==> src/rtl/seg7_scan_driver_if.sv <==
// Interface bundling the display-side signals of seg7_scan_driver.
//   value : binary number to display (driven by the counter)
//   seg   : active-low segments, bit0=a .. bit6=g
//   an    : active-low one-hot digit enables, bit0 = least-significant digit
//   busy  : high while a binary-to-BCD conversion is running
// Modports: master = counter/board side, slave = seg7_scan_driver.
interface seg7_scan_driver_if #(
  parameter int unsigned N      = 4,
  parameter int unsigned DIGITS = 2
) ();

  logic [N-1:0]      value;
  logic [6:0]        seg;
  logic [DIGITS-1:0] an;
  logic              busy;

  modport master (
    output value,
    input  seg,
    input  an,
    input  busy
  );

  modport slave (
    input  value,
    output seg,
    output an,
    output busy
  );

endinterface

==> src/rtl/seg7_scan_driver.sv <==
// seg7_scan_driver: converts a binary value to BCD with a sequential shift-and-add-3
// engine and time-multiplexes the decimal digits onto a common-anode 7-segment display.
//
// Ports:
//   clk   : clock, rising edge
//   reset : asynchronous active-low reset
//   bus   : seg7_scan_driver_if.slave (value in; seg, an, busy out)
//
// Parameters: N (value width), DIGITS (displayed digits, 10^DIGITS >= 2^N),
//             REFRESH (cycles per digit slot, >= 2).
//
// Optional feature: define SEG7_LEADING_ZERO_BLANK_EN to blank digits above the
// most-significant non-zero BCD digit (digit0 always shown).
module seg7_scan_driver #(
  parameter int unsigned N       = 4,
  parameter int unsigned DIGITS  = 2,
  parameter int unsigned REFRESH = 50000
) (
  input logic               clk,
  input logic               reset,
  seg7_scan_driver_if.slave bus
);

  localparam int unsigned SW = 4 * DIGITS;
  localparam int unsigned IW = (DIGITS > 1) ? $clog2(DIGITS) : 1;
  localparam int unsigned RW = $clog2(REFRESH);
  localparam int unsigned BW = (N > 1) ? $clog2(N) : 1;

  function automatic bit digits_fit(input int unsigned n, input int unsigned d);
    longint unsigned p10;
    p10 = 1;
    for (int unsigned i = 0; i < d; i++) p10 = p10 * 10;
    return p10 >= (64'd1 << n);
  endfunction

  if (!digits_fit(N, DIGITS)) begin : g_bad_digits
    $error("seg7_scan_driver: DIGITS too small for N-bit value");
  end
  if (REFRESH < 2) begin : g_bad_refresh
    $error("seg7_scan_driver: REFRESH must be at least 2");
  end

  function automatic logic [6:0] seg_decode(input logic [3:0] d);
    logic [6:0] s;
    case (d)
      4'd0:    s = 7'h40;
      4'd1:    s = 7'h79;
      4'd2:    s = 7'h24;
      4'd3:    s = 7'h30;
      4'd4:    s = 7'h19;
      4'd5:    s = 7'h12;
      4'd6:    s = 7'h02;
      4'd7:    s = 7'h78;
      4'd8:    s = 7'h00;
      4'd9:    s = 7'h10;
      default: s = 7'h7F;
    endcase
    return s;
  endfunction

  typedef enum logic [0:0] {StIdle, StShift} state_e;

  // Conversion state
  state_e        state_q, state_d;
  logic [N-1:0]  last_q, last_d;
  logic [N-1:0]  shift_q, shift_d;
  logic [SW-1:0] scratch_q, scratch_d;
  logic [BW-1:0] bcnt_q, bcnt_d;
  logic [SW-1:0] bcd_q, bcd_d;

  // Scan state
  logic [RW-1:0]     rcnt_q, rcnt_d;
  logic [IW-1:0]     idx_q, idx_d;
  logic [DIGITS-1:0] an_q, an_d;
  logic [6:0]        seg_q, seg_d;

  logic [SW-1:0]   adj;
  logic [SW+N-1:0] shift_pair;
  logic [SW-1:0]   scratch_shift;
  logic [N-1:0]    shift_next;
  logic [3:0]      nib;

  // Add-3 correction on every nibble >= 5, then shift {scratch, shift} left by one.
  always_comb begin
    adj = scratch_q;
    for (int i = 0; i < int'(DIGITS); i++) begin
      if (scratch_q[4*i +: 4] >= 4'd5) adj[4*i +: 4] = scratch_q[4*i +: 4] + 4'd3;
    end
    shift_pair    = {adj, shift_q} << 1;
    scratch_shift = shift_pair[SW+N-1:N];
    shift_next    = shift_pair[N-1:0];
  end

  always_comb begin
    state_d   = state_q;
    last_d    = last_q;
    shift_d   = shift_q;
    scratch_d = scratch_q;
    bcnt_d    = bcnt_q;
    bcd_d     = bcd_q;
    unique case (state_q)
      StIdle: begin
        if (bus.value != last_q) begin
          shift_d   = bus.value;
          last_d    = bus.value;
          scratch_d = '0;
          bcnt_d    = '0;
          state_d   = StShift;
        end
      end
      StShift: begin
        shift_d   = shift_next;
        scratch_d = scratch_shift;
        if (bcnt_q == BW'(N - 1)) begin
          // Whole result lands at once so bcd_q never shows a partial value.
          bcd_d   = scratch_shift;
          state_d = StIdle;
        end else begin
          bcnt_d = bcnt_q + 1'b1;
        end
      end
      default: state_d = StIdle;
    endcase
  end

  always_comb begin
    rcnt_d = rcnt_q + 1'b1;
    idx_d  = idx_q;
    if (rcnt_q == RW'(REFRESH - 1)) begin
      rcnt_d = '0;
      idx_d  = (idx_q == IW'(DIGITS - 1)) ? '0 : idx_q + 1'b1;
    end
  end

  // an and seg both derive from the same idx_q so they always switch together.
  always_comb begin
    nib  = '0;
    an_d = '1;
    for (int i = 0; i < int'(DIGITS); i++) begin
      if (idx_q == IW'(i)) begin
        nib     = bcd_q[4*i +: 4];
        an_d[i] = 1'b0;
      end
    end
    seg_d = seg_decode(nib);
`ifdef SEG7_LEADING_ZERO_BLANK_EN
    begin
      logic [IW-1:0] msd;
      msd = '0;
      for (int i = 1; i < int'(DIGITS); i++) begin
        if (bcd_q[4*i +: 4] != 4'd0) msd = IW'(i);
      end
      if (idx_q > msd) begin
        an_d  = '1;
        seg_d = 7'h7F;
      end
    end
`endif
  end

  always_ff @(posedge clk or negedge reset) begin
    if (!reset) begin
      state_q   <= StIdle;
      last_q    <= '0;
      shift_q   <= '0;
      scratch_q <= '0;
      bcnt_q    <= '0;
      bcd_q     <= '0;
      rcnt_q    <= '0;
      idx_q     <= '0;
      an_q      <= '1;
      seg_q     <= 7'h7F;
    end else begin
      state_q   <= state_d;
      last_q    <= last_d;
      shift_q   <= shift_d;
      scratch_q <= scratch_d;
      bcnt_q    <= bcnt_d;
      bcd_q     <= bcd_d;
      rcnt_q    <= rcnt_d;
      idx_q     <= idx_d;
      an_q      <= an_d;
      seg_q     <= seg_d;
    end
  end

  assign bus.seg  = seg_q;
  assign bus.an   = an_q;
  assign bus.busy = (state_q == StShift);

endmodule

==> src/flat_wrapper.sv <==
// flat-port wrapper written by rule: the top's interface ports become plain ports
module seg7_scan_driver_flat 
#(
  parameter int unsigned N       = 4,
  parameter int unsigned DIGITS  = 2,
  parameter int unsigned REFRESH = 50000
)
  (clk, reset, bus_value, bus_seg, bus_an, bus_busy);
  seg7_scan_driver_if #(.N(N), .DIGITS(DIGITS)) bus_i ();
  input logic clk;
  input logic reset;
  input wire logic [$bits(bus_i.value)-1:0] bus_value;
  output wire logic [$bits(bus_i.seg)-1:0] bus_seg;
  output wire logic [$bits(bus_i.an)-1:0] bus_an;
  output wire logic [$bits(bus_i.busy)-1:0] bus_busy;
  assign bus_i.value = bus_value;
  assign bus_seg = bus_i.seg;
  assign bus_an = bus_i.an;
  assign bus_busy = bus_i.busy;
  seg7_scan_driver #(.N(N), .DIGITS(DIGITS), .REFRESH(REFRESH)) u_core (.clk(clk), .reset(reset), .bus(bus_i));
endmodule
==> config.mk <==
export PLATFORM = ihp-sg13g2
export DESIGN_NAME = seg7_scan_driver_flat
export DESIGN_NICKNAME = d
export VERILOG_FILES = /design/src/rtl/seg7_scan_driver_if.sv /design/src/rtl/seg7_scan_driver.sv /design/src/flat_wrapper.sv
export SDC_FILE = /design/constraint.sdc
export NUM_CORES = 1
export LEC_CHECK = 0
export ABC_CLOCK_PERIOD_IN_PS = 1300
export BUFFER_PORTS_ARGS = -buffer_cell sg13g2_buf_4
export CAP_MARGIN = 20
export CORE_ASPECT_RATIO = 1.1
export CORE_MARGIN = 20
export CORE_UTILIZATION = 59
export DETAILED_ROUTE_END_ITERATION = 10
export GPL_TIMING_DRIVEN = 0
export PLACE_DENSITY_LB_ADDON = 0.2
export SLEW_MARGIN = 20
export SYNTH_ARGS = -nofsm -noshare
export SYNTH_HDL_FRONTEND = slang
export SYNTH_SLANG_ARGS = --single-unit
==> constraint.sdc <==
create_clock -name clk -period 1.3 [get_ports clk]
set_input_delay 0.195 -clock clk [delete_from_list [all_inputs] [get_ports clk]]
set_output_delay 0.195 -clock clk [all_outputs]
set_load 0.005 [all_outputs]
Word-level counts from Yosys, hierarchy flattened --
Memory sizes are Yosys's and may differ from the RTL's. A register that Yosys moved wholly into a read port is not among the register bits. Cells that the tools add are included. Widths: inputs -> output; s select.
Storage, ports and cells: register bits after elaboration 46, bits in read-only memories 112, word-level logic and storage cells 44, input bits 6, memories 1
Operators by class: muxes and demuxes 17, order comparisons 2, bitwise logic cells 1, reductions and logical operators 4, add/sub/neg operators 5, equal/unequal tests 5
Memories:
- (name not given) | words 16, width 7, rd ports 1, clocked after Yosys merged registers in 1, write ports 0, RTL line seg7_scan_driver.sv:45 | case (d)
Operators with widths (count):
- $add 16x1->16 const B | 1
- $eq 16x16->1 const B | 1
- $mux 16 | 1
- $pmux 8 s2 | 1
- $mux 4 | 3
- $ge 4x3->1 const B | 2
- $mux 8 | 1
- $pmux 4 s2 | 1
- $reduce_and 2->1 | 3
- $mux 1 | 5
- $add 4x2->4 const B | 1
- $mux 2 | 2
- $ne 4x4->1 | 1
- $pmux 2 s2 | 1
- $add 3x2->3 const B | 1
- $mux 3 | 1
- $add 2x1->2 const B | 1
- $eq 2x2->1 const B | 1
- $ne 2x1->1 const B | 1
- $ne 2x2->1 const B | 1
- $pmux 1 s2 | 1
- $add 1x1->1 const B | 1
- $logic_not 1->1 | 1
- $not 1->1 | 1

Longest topological paths before layout --
Gate-level depths: netlist of run 1.
word-level depth 3, gate-level depth with buffers 5, mapped depth without buffers 4

Worst setup path before layout of run 1 --
Ideal clock, no wire load.
path kind flip-flop to flip-flop, from register u_core.rcnt_q[0], to register u_core.rcnt_q[13], data arrival time 924 ps, setup slack 254 ps, library setup time 122 ps, buffers on the path 0, cell stages (with the launch flop) 5, cell sequence dfrbpq_1 > nand4_1 > nor3_2 > nand4_1 > xnor2_1
Between the ends: cells in the longest elaborated chain, start to end 2, elaborated cells between the ends (all ways) 3
Ends and longest elaborated chain:
- from (decl) | RTL line seg7_scan_driver.sv:72 | logic [RW-1:0] rcnt_q, rcnt_d;
- from (signal assigned) | RTL line seg7_scan_driver.sv:180 | rcnt_q <= rcnt_d;
- $add 16x1->16 or $eq 16x16->1 (tied branches) | RTL line seg7_scan_driver.sv:127, seg7_scan_driver.sv:129
- $mux 16 * | RTL line seg7_scan_driver.sv:129 | if (rcnt_q == RW'(REFRESH - 1)) begin
- net u_core.rcnt_d[13] | RTL line seg7_scan_driver.sv:72
Mark *: on every way through the listed nets, which the timed path passes. The rest lies on a longest branch. A chain may end at the register's enable or synchronous reset.

Final worst setup path of run 1 --
from register u_core.last_q[1], to register u_core.shift_q[0]
Between the ends: cells in the longest elaborated chain, start to end 2
Ends and longest elaborated chain:
- from (decl) | RTL line seg7_scan_driver.sv:65 | logic [N-1:0] last_q, last_d;
- from (signal assigned) | RTL line seg7_scan_driver.sv:175 | last_q <= last_d;
- $ne 4x4->1 | RTL line seg7_scan_driver.sv:103 | if (bus.value != last_q) begin
- $ne 2x1->1 (no source line)
- to (signal assigned) | RTL line seg7_scan_driver.sv:176 | shift_q <= shift_d;
- to (decl) | RTL line seg7_scan_driver.sv:66 | logic [N-1:0] shift_q, shift_d;
No other way between the ends.

==> results of run 1 <==
[worst min-delay path, delay by kind of cell]
kind                   cells  cell delay [ps]
buffers and inverters      2              100
AO/OA/AOI/OAI              1               50
[state kept, by name (all words and copies together), names as in the netlist]
register and cells:
u_core.bcd_q 8, u_core.bcnt_q 2, u_core.bus.an 2, u_core.bus.busy 1, u_core.bus.seg 7, u_core.idx_q 1
u_core.last_q 4, u_core.rcnt_q 16, u_core.scratch_q 8, u_core.shift_q 4
[per-stage QoR]
stage	std cells	hold WS, ps	utilization, %	setup slack (ps)	cell area [um^2]
after floorplan	240	262	-	254	4460
after global placement	255	272	65.2	24.4	4680
after detailed placement	270	276	66.7	93.8	4790
after CTS	282	149	68.7	77.8	4930
after global routing	284	151	69.1	62.3	4960
final	284	152	69.1	139	4960
[where the power goes]
part | internal (mW) | total, mW | switching (mW)
clock network | 0.262 | 0.595 | 0.333
logic | 0.530 | 1.10 | 0.568
registers | 2.79 | 2.95 | 0.164
[layer usage]
metal | vias to the layer above | share of wire [%] | track usage, %
Metal3 | 23 | 43 | 8.73
Metal1 | 948 | - | -
Metal2 | 787 | 55 | 15.0
Metal5 | - | 0 | 0
Metal4 | 0 | 1.9 | 0
[cells in the mapped netlist (all sizes together), types with 6 or more instances]
cell	count
nand3	9
a22oi	6
buf	6
nand2	24
xnor2	14
nor2	12
dfrbpq	53
inv	24
and2	7
nor3	6
a21oi	9
o21ai	22
xor2	7
mux2	10
a21o	13
[final cells by class]
type,instances,area [um^2],area share (%)
sequential,53,2600,52.4
multi-input combinational,157,1690,34.1
timing repair buffer,32,348,7.03
clock buffer,9,131,2.64
inverter,24,131,2.64
buffer,6,43.5,0.878
clock inverter,3,16.3,0.329
[placed cells by master (no fill, tap or decap)]
master	n
a21o_1	13
a21oi_1	9
a221oi_1	2
a22oi_1	6
and2_1	7
and3_1	1
and4_1	1
buf_1	22
buf_4	25
dfrbpq_1	52
dfrbpq_2	1
inv_1	27
mux2_1	10
nand2_1	23
nand2_2	1
nand2b_1	2
nand3_1	9
nand4_1	4
nor2_1	12
nor2b_1	1
nor3_1	5
nor3_2	1
nor4_1	2
nor4_2	2
o21ai_1	22
or2_1	3
xnor2_1	14
xor2_1	7
[repair_timing]
action,CTS,global route
setup buffers,0,2
endpoints found under the hold margin,0,0
gates resized for setup,0,1
setup endpoints to repair,0,3
[worst paths after layout]
kind | slack [ps] | endpoint
setup / recovery | 140 | u_core.shift_q[0]$_DFFE_PN0P_
hold reg to reg | 270 | u_core.bus.an[1]$_DFF_PN1_
max in group asynchronous | 750 | u_core.bus.seg[0]$_DFF_PN1_
min in group asynchronous | 420 | u_core.bus.busy$_DFF_PN0_
setup reg to reg | 140 | u_core.shift_q[0]$_DFFE_PN0P_
hold / removal | 150 | u_core.last_q[0]$_DFFE_PN0P_
[cell families (layout without fill, tap and decap cells)]
| family | Yosys count | after routing | synth area share (%) |
|---|---|---|---|
| compound gates | 52 | 52 | 12.1 |
| mux | 10 | 10 | 4.07 |
| xor+xnor | 21 | 21 | 6.84 |
| buf+inv | 30 | 74 | 3.91 |
| simple gates | 74 | 74 | 14.9 |
| flops | 53 | 53 | 58.2 |
==> summary.md, run 1 <==
| Metric | Value |
|---|---|
| Max cap viols | 0 |
| P per Cell Area | 937 nW/um^2 |
| Post-synth top area cell | dfrbpq_1 |
| Initial Utilization | 62.1% |
| Max frequency | 0.861 GHz |
| Worst stage delay on the critical path | 220 ps |
| CTS max path bufs | 2 |
| Yosys warning total | 1 |
| Well Taps | 0 |
| Slew headroom | 90.9% |
| Cts hold-fix bufs | 0 |
| H-tree depth | 3 |
| Synth-to-Final Area Change | 11.1% |
| Start point of the critical path | u_core.last_q[1]$_DFFE_PN0P_ |
| Clock Skew | 7.85 ps |
| Metal2 wire length | 3.45 mm |
| Layout cell share with drive strength beyond 1 | 10.6% |
| VDD IR max | 0.00533 V |
| Number of synthesized register bits | 53 |
| Num rows | 23 |
| Register area share after synthesis | 58.2% |
| Pins over their fanout limit | 0 |
| Setup TNS after final layout | 0 ps |
| Hold depth | 3 |
| Unique masters post-synth | 26 |
| RSZ-0062 raised after global routing | false |
| CTS sink cnt | 53 |
| Avg Synthesized Cell Area | 18.6 um^2 |
| Power Total | 4.65 mW |
| ANT cells | 0 |
| Worst setup path category | register to register |
| CP Launch Type | register |
| Critical Path Fanout Max | 8 |
| Metal4 wire length | 119 um |
| Largest net degree at the start of global routing | 9 |
| Filler Cell Count | 347 |
| CTS tree | built |
| Yosys top cell area share | 58.2% |
| Initial antenna violation count | 0 |
| Vias in the first global route | 1775 |
| Post-Syn Instances | 240 |
| Vias per inst | 6.19 |
| Worst-skew pair later-pin latency | 240 ps |
| Status | finished, final reports clean |
| Setup-failing EPs final | 0 |
| Worst slew pin tran | 229 ps |
| Total GRT Usage | 5.74% |
| Crit-path leading delay family | simple AND/OR/NAND/NOR gates |
| Min-delay worst type | input pin to register |
| Critical R2R Launch | u_core.last_q[1]$_DFFE_PN0P_ |
| Cells along the critical path | xor2_1, nor4_2, buf_1, and2_1, a21o_1 |
| Ports | 16 |
| Fraction of the cycle the final worst path needs | 89.3% |
| Synth Flop Type | dfrbpq_1 |
| Core box area | 7180 um^2 |
| Die footprint | 16100 um^2 |
| DP Wirelength | 4.67 mm |
| Final antenna-violating net count | 0 |
| Mapped Nets | 246 |
| Hold Path Origin | bus_value[0] |
| Metal3 Wirelength | 2.72 mm |
| Leakage Power | 164 nW |
| Routed vias | 1758 |
| Residual DRC count | 0 |
| Fin nets | 289 |
| WL/cell | 22.1 um |
| Crit. End Element | register |
| Dominant cells by area after synthesis | dfrbpq_1 58%, xnor2_1 4.6%, o21ai_1 4.5% |
| First-pass GRT wire length | 10.6 mm |
| Final Hold Fails | 0 |
| Mapped Area | 4460 um^2 |
| Die height | 131 um |
| Clk pin slew, worst setup/hold paths | 50 ps |
| GRT overflow | 0 |
| Final wirelength | 6.28 mm |
| Root Buffer | buf_4 |
| Crit path max-delay cell type | and2_1 |
| Total CTS buffers | 9 |
| IO buf count | 15 |
| Routability Congestion | 0.489 |
| Buffer and inverter count on the worst path | 1 |
| Arrival time worst endpoint | 1280 ps |
| Die Wd | 123 um |
| Pins Over Slew Limit | 0 |
| Number of DRC markers in iteration 0 | 141 |
| CP Depth | 5 |
| R2r worst-path depth | 5 |
| Final min period | 1160 ps |
| CP Data Required Time | 1420 ps |
| First-pass DRT Iterations | 4 |
(Power assumes the default switching activity.)
==> run 2, diff against run 1 <==
--- a/config.mk
+++ b/config.mk
@@ -6,10 +6,9 @@
 export NUM_CORES = 1
 export LEC_CHECK = 0
 export ABC_CLOCK_PERIOD_IN_PS = 1300
-export BUFFER_PORTS_ARGS = -buffer_cell sg13g2_buf_4
+export BUFFER_PORTS_ARGS = -buffer_cell sg13g2_buf_2
 export CAP_MARGIN = 20
 export CORE_ASPECT_RATIO = 1.1
-export CORE_MARGIN = 20
 export CORE_UTILIZATION = 59
 export DETAILED_ROUTE_END_ITERATION = 10
 export GPL_TIMING_DRIVEN = 0
==> summary.md, run 2 (synthesis gave the netlist of run 1 again) <==
| Metric | Value |
|---|---|
| Max cap viols | 0 |
| Clk pin slew, worst setup/hold paths | 50 ps |
| Top cell by count, worst path | buf_1 |
| Vias in the first global route | 1812 |
| Sequential Power Share | 64.3% |
| RSZ-0062 raised after global routing | false |
| Hold depth | 3 |
| Hold Path Origin | bus_value[2] |
| Pins Over Slew Limit | 0 |
| Well Taps | 0 |
| Int Power | 3.53 mW |
| Root Buffer | buf_4 |
| Worst-skew pair later-pin latency | 230 ps |
| Routed vias | 1726 |
| Pins over their fanout limit | 0 |
| Worst min-delay path endpoint | u_core.last_q[2]$_DFFE_PN0P_ |
| Worst stage delay on the critical path | 280 ps |
| Switching pwr | 1.07 mW |
| CP Launch Type | register |
| Status | finished, final reports clean |
| Register Area | 2600 um^2 |
| GRT overflow | 0 |
| Final Hold Fails | 0 |
| Crit-path leading delay family | flip-flops |
| Largest reg by FF count | u_core.rcnt_q |
| First-pass DRT Iterations | 4 |
| Initial antenna violation count | 0 |
| Max reg flops | 16 |
| P per Cell Area | 945 nW/um^2 |
| IO buf count | 15 |
| Cells along the critical path | mux2_1, buf_1, buf_1, or2_1, a21o_1, a22oi_1 |
| Combinational share of power | 22.7% |
| Initial Utilization | 62.1% |
| Power Total | 4.60 mW |
| CP Data Required Time | 1400 ps |
| Arrival time worst endpoint | 1290 ps |
| Die height | 126 um |
| Critical Path Fanout Max | 8 |
| Largest regs | u_core.rcnt_q (16), u_core.bcd_q (8), u_core.scratch_q (8) |
| CTS max path bufs | 2 |
| Fraction of the cycle the final worst path needs | 91.4% |
| Core box area | 7180 um^2 |
| Critical R2R Launch | u_core.idx_q$_DFFE_PN0P_ |
| Crit path max-delay cell type | dfrbpq_1 |
| Worst slew pin tran | 264 ps |
| Layout cell share with drive strength beyond 1 | 10.2% |
| VDD IR max | 0.0114 V |
| Worst r2r dst | u_core.bus.seg[3]$_DFF_PN1_ |
| Leakage Power | 170 nW |
| Worst setup path category | register to register |
| Die Wd | 118 um |
| Die footprint | 14900 um^2 |
| Clk pwr share | 12.9% |
| Highest Signal Layer | Metal4 |
| Setup-failing EPs final | 0 |
| Clock Skew | 4.00 ps |
| Cts repair resizes | 0 |
| Ports | 16 |
| ANT cells | 0 |
| Max frequency | 0.841 GHz |
| Switching share of power | 23.2% |
| Synth-to-Final Area Change | 9.11% |
| Area of the multi-input gates | 1690 um^2 |
| Fin nets | 288 |
| Most common cell after layout, fill and taps aside | dfrbpq_1 |
| Total GRT Usage | 6.08% |
| Min-delay worst type | input pin to register |
| Total CTS buffers | 9 |
| CTS sink cnt | 53 |
| Vias per inst | 6.10 |
| H-tree depth | 3 |
| Flop2flop setup slack | 110 ps |
| Buffer and inverter count on the worst path | 2 |
| Start point of the critical path | u_core.idx_q$_DFFE_PN0P_ |
| CP Depth | 6 |
| Final wirelength | 6.12 mm |
| Number of DRC markers in iteration 0 | 89 |
| Filler Cell Count | 336 |
| Residual DRC count | 0 |
| First-pass GRT wire length | 10.2 mm |
| Final antenna-violating net count | 0 |
| Slew headroom | 89.5% |
| Metal2 wire length | 3.23 mm |
| Fin util | 67.8% |
| DP Wirelength | 4.59 mm |
| Final min period | 1190 ps |
| Metal3 Wirelength | 2.80 mm |
| Most frequent cells in the layout | 53 x dfrbpq_1, 27 x inv_1, 23 x nand2_1 |
| CTS tree | built |
| Largest net degree at the start of global routing | 9 |
| Metal4 wire length | 88 um |
| Routability Congestion | 0.455 |
| Crit. End Element | register |
| R2r worst-path depth | 6 |
| Num rows | 23 |
| WL/cell | 21.6 um |
run 2: cell types whose count changed in the layout (fill, tap and decap cells not counted):
cell and delta:
buf_4 -15, buf_2 +15, dfrbpq_2 -1, buf_1 -1
dfrbpq_1 +1
run 2: per-layer routing:
metal,vias to the layer above,GRT usage (%)
Metal3,19,9.88
Metal2,766,15.1
Metal5,-,0
Metal1,941,-
Metal4,0,0
run 2: final cells by class:
| class | instances | share of cell area (%) |
|---|---|---|
| flip-flops and latches | 53 | 53.4 |
| multi-input cells | 157 | 34.7 |
| repair buffers | 31 | 5.33 |
| clock buffers | 9 | 2.68 |
| inverters | 24 | 2.68 |
| plain buffers | 6 | 0.895 |
| clock inverters | 3 | 0.336 |
run 2: per-stage QoR:
| step | hold WS (ps) | instances | TNS, ps | area (um^2) | setup WS (ps) |
|---|---|---|---|---|---|
| 3_5_place_dp | 283 | 269 | 0 | 4700 | 48.2 |
| 6_report | 166 | 283 | 0 | 4870 | 111 |
| 2_1_floorplan | 262 | 240 | 0 | 4460 | 254 |
| 3_3_place_gp | 274 | 255 | -1.78 | 4600 | -1.01 |
| 4_1_cts | 159 | 281 | 0 | 4840 | 60.8 |
| 5_1_grt | 155 | 283 | 0 | 4870 | 35.1 |
run 2: worst max-delay path by stage:
stage                                 endpoint  slack [ps]
6_report           u_core.bus.seg[3]$_DFF_PN1_         110
3_3_place_gp   u_core.scratch_q[6]$_DFFE_PN0P_          -1
2_1_floorplan      u_core.rcnt_q[13]$_DFF_PN0_         250
3_5_place_dp   u_core.scratch_q[6]$_DFFE_PN0P_          50
5_1_grt          u_core.shift_q[0]$_DFFE_PN0P_          40
4_1_cts            u_core.rcnt_q[15]$_DFF_PN0_          60
run 2: tightest hold or removal path, delay by kind of cell:
kind                   cells  cell delay [ps]
AO/OA/AOI/OAI              1               50
buffers and inverters      1               70
AND/OR/NAND/NOR            1               50
run 2: power groups by stage:
stage / Combinational, mW / Clock (mW) / Sequential [mW]
2_1_floorplan: 0.748 / 0 / 2.94
3_3_place_gp: 0.977 / 0 / 2.98
3_5_place_dp: 1.05 / 0 / 2.99
4_1_cts: 1.05 / 0.616 / 2.96
5_1_grt: 1.18 / 0.670 / 2.99
6_report: 1.04 / 0.595 / 2.96
run 2: repair_timing:
item / CTS / global route
endpoints found under the setup margin: 0 / 4
setup buffers: 0 / 2
hold buffers: 0 / 0
==> run 3, diff against run 2 <==
--- a/config.mk
+++ b/config.mk
@@ -5,11 +5,12 @@
 export SDC_FILE = /design/constraint.sdc
 export NUM_CORES = 1
 export LEC_CHECK = 0
+export ABC_AREA = 1
 export ABC_CLOCK_PERIOD_IN_PS = 1300
 export BUFFER_PORTS_ARGS = -buffer_cell sg13g2_buf_2
 export CAP_MARGIN = 20
 export CORE_ASPECT_RATIO = 1.1
-export CORE_UTILIZATION = 59
+export CORE_UTILIZATION = 58
 export DETAILED_ROUTE_END_ITERATION = 10
 export GPL_TIMING_DRIVEN = 0
 export PLACE_DENSITY_LB_ADDON = 0.2
==> summary.md, run 3 <==
| Metric | Value |
|---|---|
| Status | finished with violations |
| Failing checks | negative setup slack |
| Worst-skew pair later-pin latency | 230 ps |
| Mapped Nets | 248 |
| Initial antenna violation count | 0 |
| Buffer and inverter count on the worst path | 0 |
| Setup-failing EPs final | 2 |
| Setup WS post-layout | -36.4 ps |
| Metal3 Wirelength | 2.46 mm |
| GRT overflow | 0 |
| Min-delay worst type | input pin to register |
| Cells along the critical path | nand2_2, nor3_2, nand4_1, nor3_2, nand3_1, nor3_2, nand2_2, nand2b_2, nor2b_2 |
| Leakage Power | 169 nW |
| Slew headroom | 90.5% |
| Final Hold Fails | 0 |
| Yosys top cell area share | 61.2% |
| Post-synth top area cell | dfrbpq_1 |
| CTS tree | built |
| Total CTS buffers | 9 |
| Top-count cell post-synth | dfrbpq_1 |
| IO buf count | 15 |
| Die footprint | 14500 um^2 |
| Crit path max-delay cell type | dfrbpq_2 |
| Die Wd | 117 um |
| Final antenna-violating net count | 0 |
| Int Power | 3.62 mW |
| CP Data Required Time | 1420 ps |
| Most common cell after layout, fill and taps aside | dfrbpq_1 |
| CTS sink cnt | 53 |
| Top cell by count, worst path | nor3_2 |
| Post-Syn Instances | 242 |
| Fin nets | 299 |
| Dominant cells by area after synthesis | dfrbpq_1 61%, nand2_1 5.3%, inv_1 5.1% |
| Crit. End Element | register |
| Fin util | 67.6% |
| Place WS | -353 ps |
| Number of synthesized register bits | 53 |
| DP Wirelength | 4.33 mm |
| Final wirelength | 5.95 mm |
| First-pass GRT wire length | 10.3 mm |
| Max reg flops | 16 |
| Cts hold-fix bufs | 0 |
| Number of DRC markers in iteration 0 | 77 |
| WL/cell | 20.0 um |
| Well Taps | 0 |
| Max frequency | 0.748 GHz |
| Area of the multi-input gates | 1430 um^2 |
| Avg Synthesized Cell Area | 17.5 um^2 |
| Pins Over Slew Limit | 0 |
| P per Cell Area | 980 nW/um^2 |
| Metal2 wire length | 3.41 mm |
| Initial Utilization | 60.2% |
| Arrival time worst endpoint | 1450 ps |
| H-tree depth | 3 |
| Routed vias | 1656 |
| Power Total | 4.67 mW |
| Filler Cell Count | 335 |
| CP Launch Type | register |
| Largest net degree at the start of global routing | 9 |
| Fraction of the cycle the final worst path needs | 103% |
| Num rows | 23 |
| Residual DRC count | 0 |
| Synth cell count leaders | 53 x dfrbpq_1, 40 x inv_1, 31 x nand2_1, 24 x nor2_1, 20 x o21ai_1 |
| Vias in the first global route | 1798 |
| Switching pwr | 1.06 mW |
| Die height | 125 um |
| Combinational share of power | 22.0% |
| Unique masters post-synth | 23 |
| RSZ-0062 raised after global routing | true |
| Synth-to-Final Area Change | 12.3% |
| Synth Flop Type | dfrbpq_1 |
| Clk pwr share | 13.7% |
| Mapped Area | 4240 um^2 |
| Metal4 wire length | 78 um |
| Register area share after synthesis | 61.2% |
| Critical Path Fanout Max | 3 |
| Register Area | 2600 um^2 |
| Sequential Power Share | 64.4% |
| ANT cells | 0 |
| Routability Congestion | 0.469 |
| Clk pin slew, worst setup/hold paths | 50 ps |
| Crit-path leading delay family | simple AND/OR/NAND/NOR gates |
| VDD IR max | 0.00653 V |
| First-pass DRT Iterations | 4 |
| Yosys warning total | 1 |
| Root Buffer | buf_4 |
| Layout cell share with drive strength beyond 1 | 13.8% |
| Total GRT Usage | 6.30% |
| Vias per inst | 5.56 |
| Final Non-Filler Cells | 298 |
| Worst slew pin tran | 239 ps |
| Worst stage delay on the critical path | 190 ps |
| Largest reg by FF count | u_core.rcnt_q |
| Pins over their fanout limit | 0 |
| Switching share of power | 22.6% |
| Core box area | 7050 um^2 |
| CTS max path bufs | 2 |
| Most frequent cells in the layout | 50 x dfrbpq_1, 42 x inv_1, 30 x nand2_1, 30 x buf_1, 22 x nor2_1 |
| Final min period | 1340 ps |
| Max cap viols | 0 |
| Clock Skew | 5.59 ps |
| Ports | 16 |
| Largest regs | u_core.rcnt_q (16), u_core.bcd_q (8), u_core.scratch_q (8) |
| WHS | 164 ps |
| Placed insts | 270 |
| Worst setup path category | register to register |
-- run 3: metrics by stage --
stage | cell area (um^2) | setup TNS, ps
detailed placement | 4480 | -1040
global route | 4770 | -422
global placement | 4380 | -847
floorplan | 4250 | -141
finish | 4770 | -71.8
CTS | 4780 | -57.9
-- run 3: kinds of logic after synthesis --
logic type      after synthesis  synth area share (%)
flops                        53                  61.2
buf+inv                      43                  5.64
mux                           6                  2.57
compound gates               34                  7.35
simple gates                 91                  18.1
xor+xnor                     15                  5.13
-- run 3: worst paths after layout --
kind / start / endpoint / slack [ps] / depth (start not counted)
hold / removal: bus_value[2] / u_core.last_q[2]$_DFFE_PN0P_ / 160 / 3
setup / recovery: u_core.rcnt_q[0]$_DFF_PN0_ / u_core.rcnt_q[15]$_DFF_PN0_ / -40 / 9
setup reg to reg: u_core.rcnt_q[0]$_DFF_PN0_ / u_core.rcnt_q[15]$_DFF_PN0_ / -40 / 9
min in group asynchronous: reset / u_core.scratch_q[5]$_DFFE_PN0P_ / 400 / 3
max in group asynchronous: reset / u_core.rcnt_q[10]$_DFF_PN0_ / 740 / 3
hold reg to reg: u_core.idx_q$_DFFE_PN0P_ / u_core.bus.an[1]$_DFF_PN1_ / 280 / 0
-- run 3: area by class of cell --
type | instances | share of cell area [%]
flip-flops and latches | 53 | 54.6
multi-input cells | 146 | 29.9
repair buffers | 40 | 6.74
inverters | 40 | 4.61
clock buffers | 13 | 3.35
plain buffers | 3 | 0.457
clock inverters | 3 | 0.343
-- run 3: power by group through the flow --
stage	logic (mW)	registers (mW)	clock network [mW]
3_5_place_dp	1.03	3.04	0
5_1_grt	1.16	3.04	0.724
6_report	1.03	3.01	0.638
2_1_floorplan	0.746	2.99	0
3_3_place_gp	0.971	3.03	0
4_1_cts	1.04	3.01	0.659
-- run 3: repair_timing --
item	CTS	global route
setup endpoints to repair	5	15
pin swaps	8	8
setup buffers	17	3
resized for setup	5	4
cloned	0	0
-- run 3: tightest hold or removal path: cells and delay by family --
family	cells	cell delay (ps)
simple gates	1	50
compound gates	1	50
buf+inv	1	70
-- run 3: layer usage --
layer	up-vias	share of wire [%]	GRT usage, %
Metal5	-	0	0
Metal4	0	1.3	0
Metal3	12	41	8.95
Metal2	727	57	17.4
Metal1	917	-	-
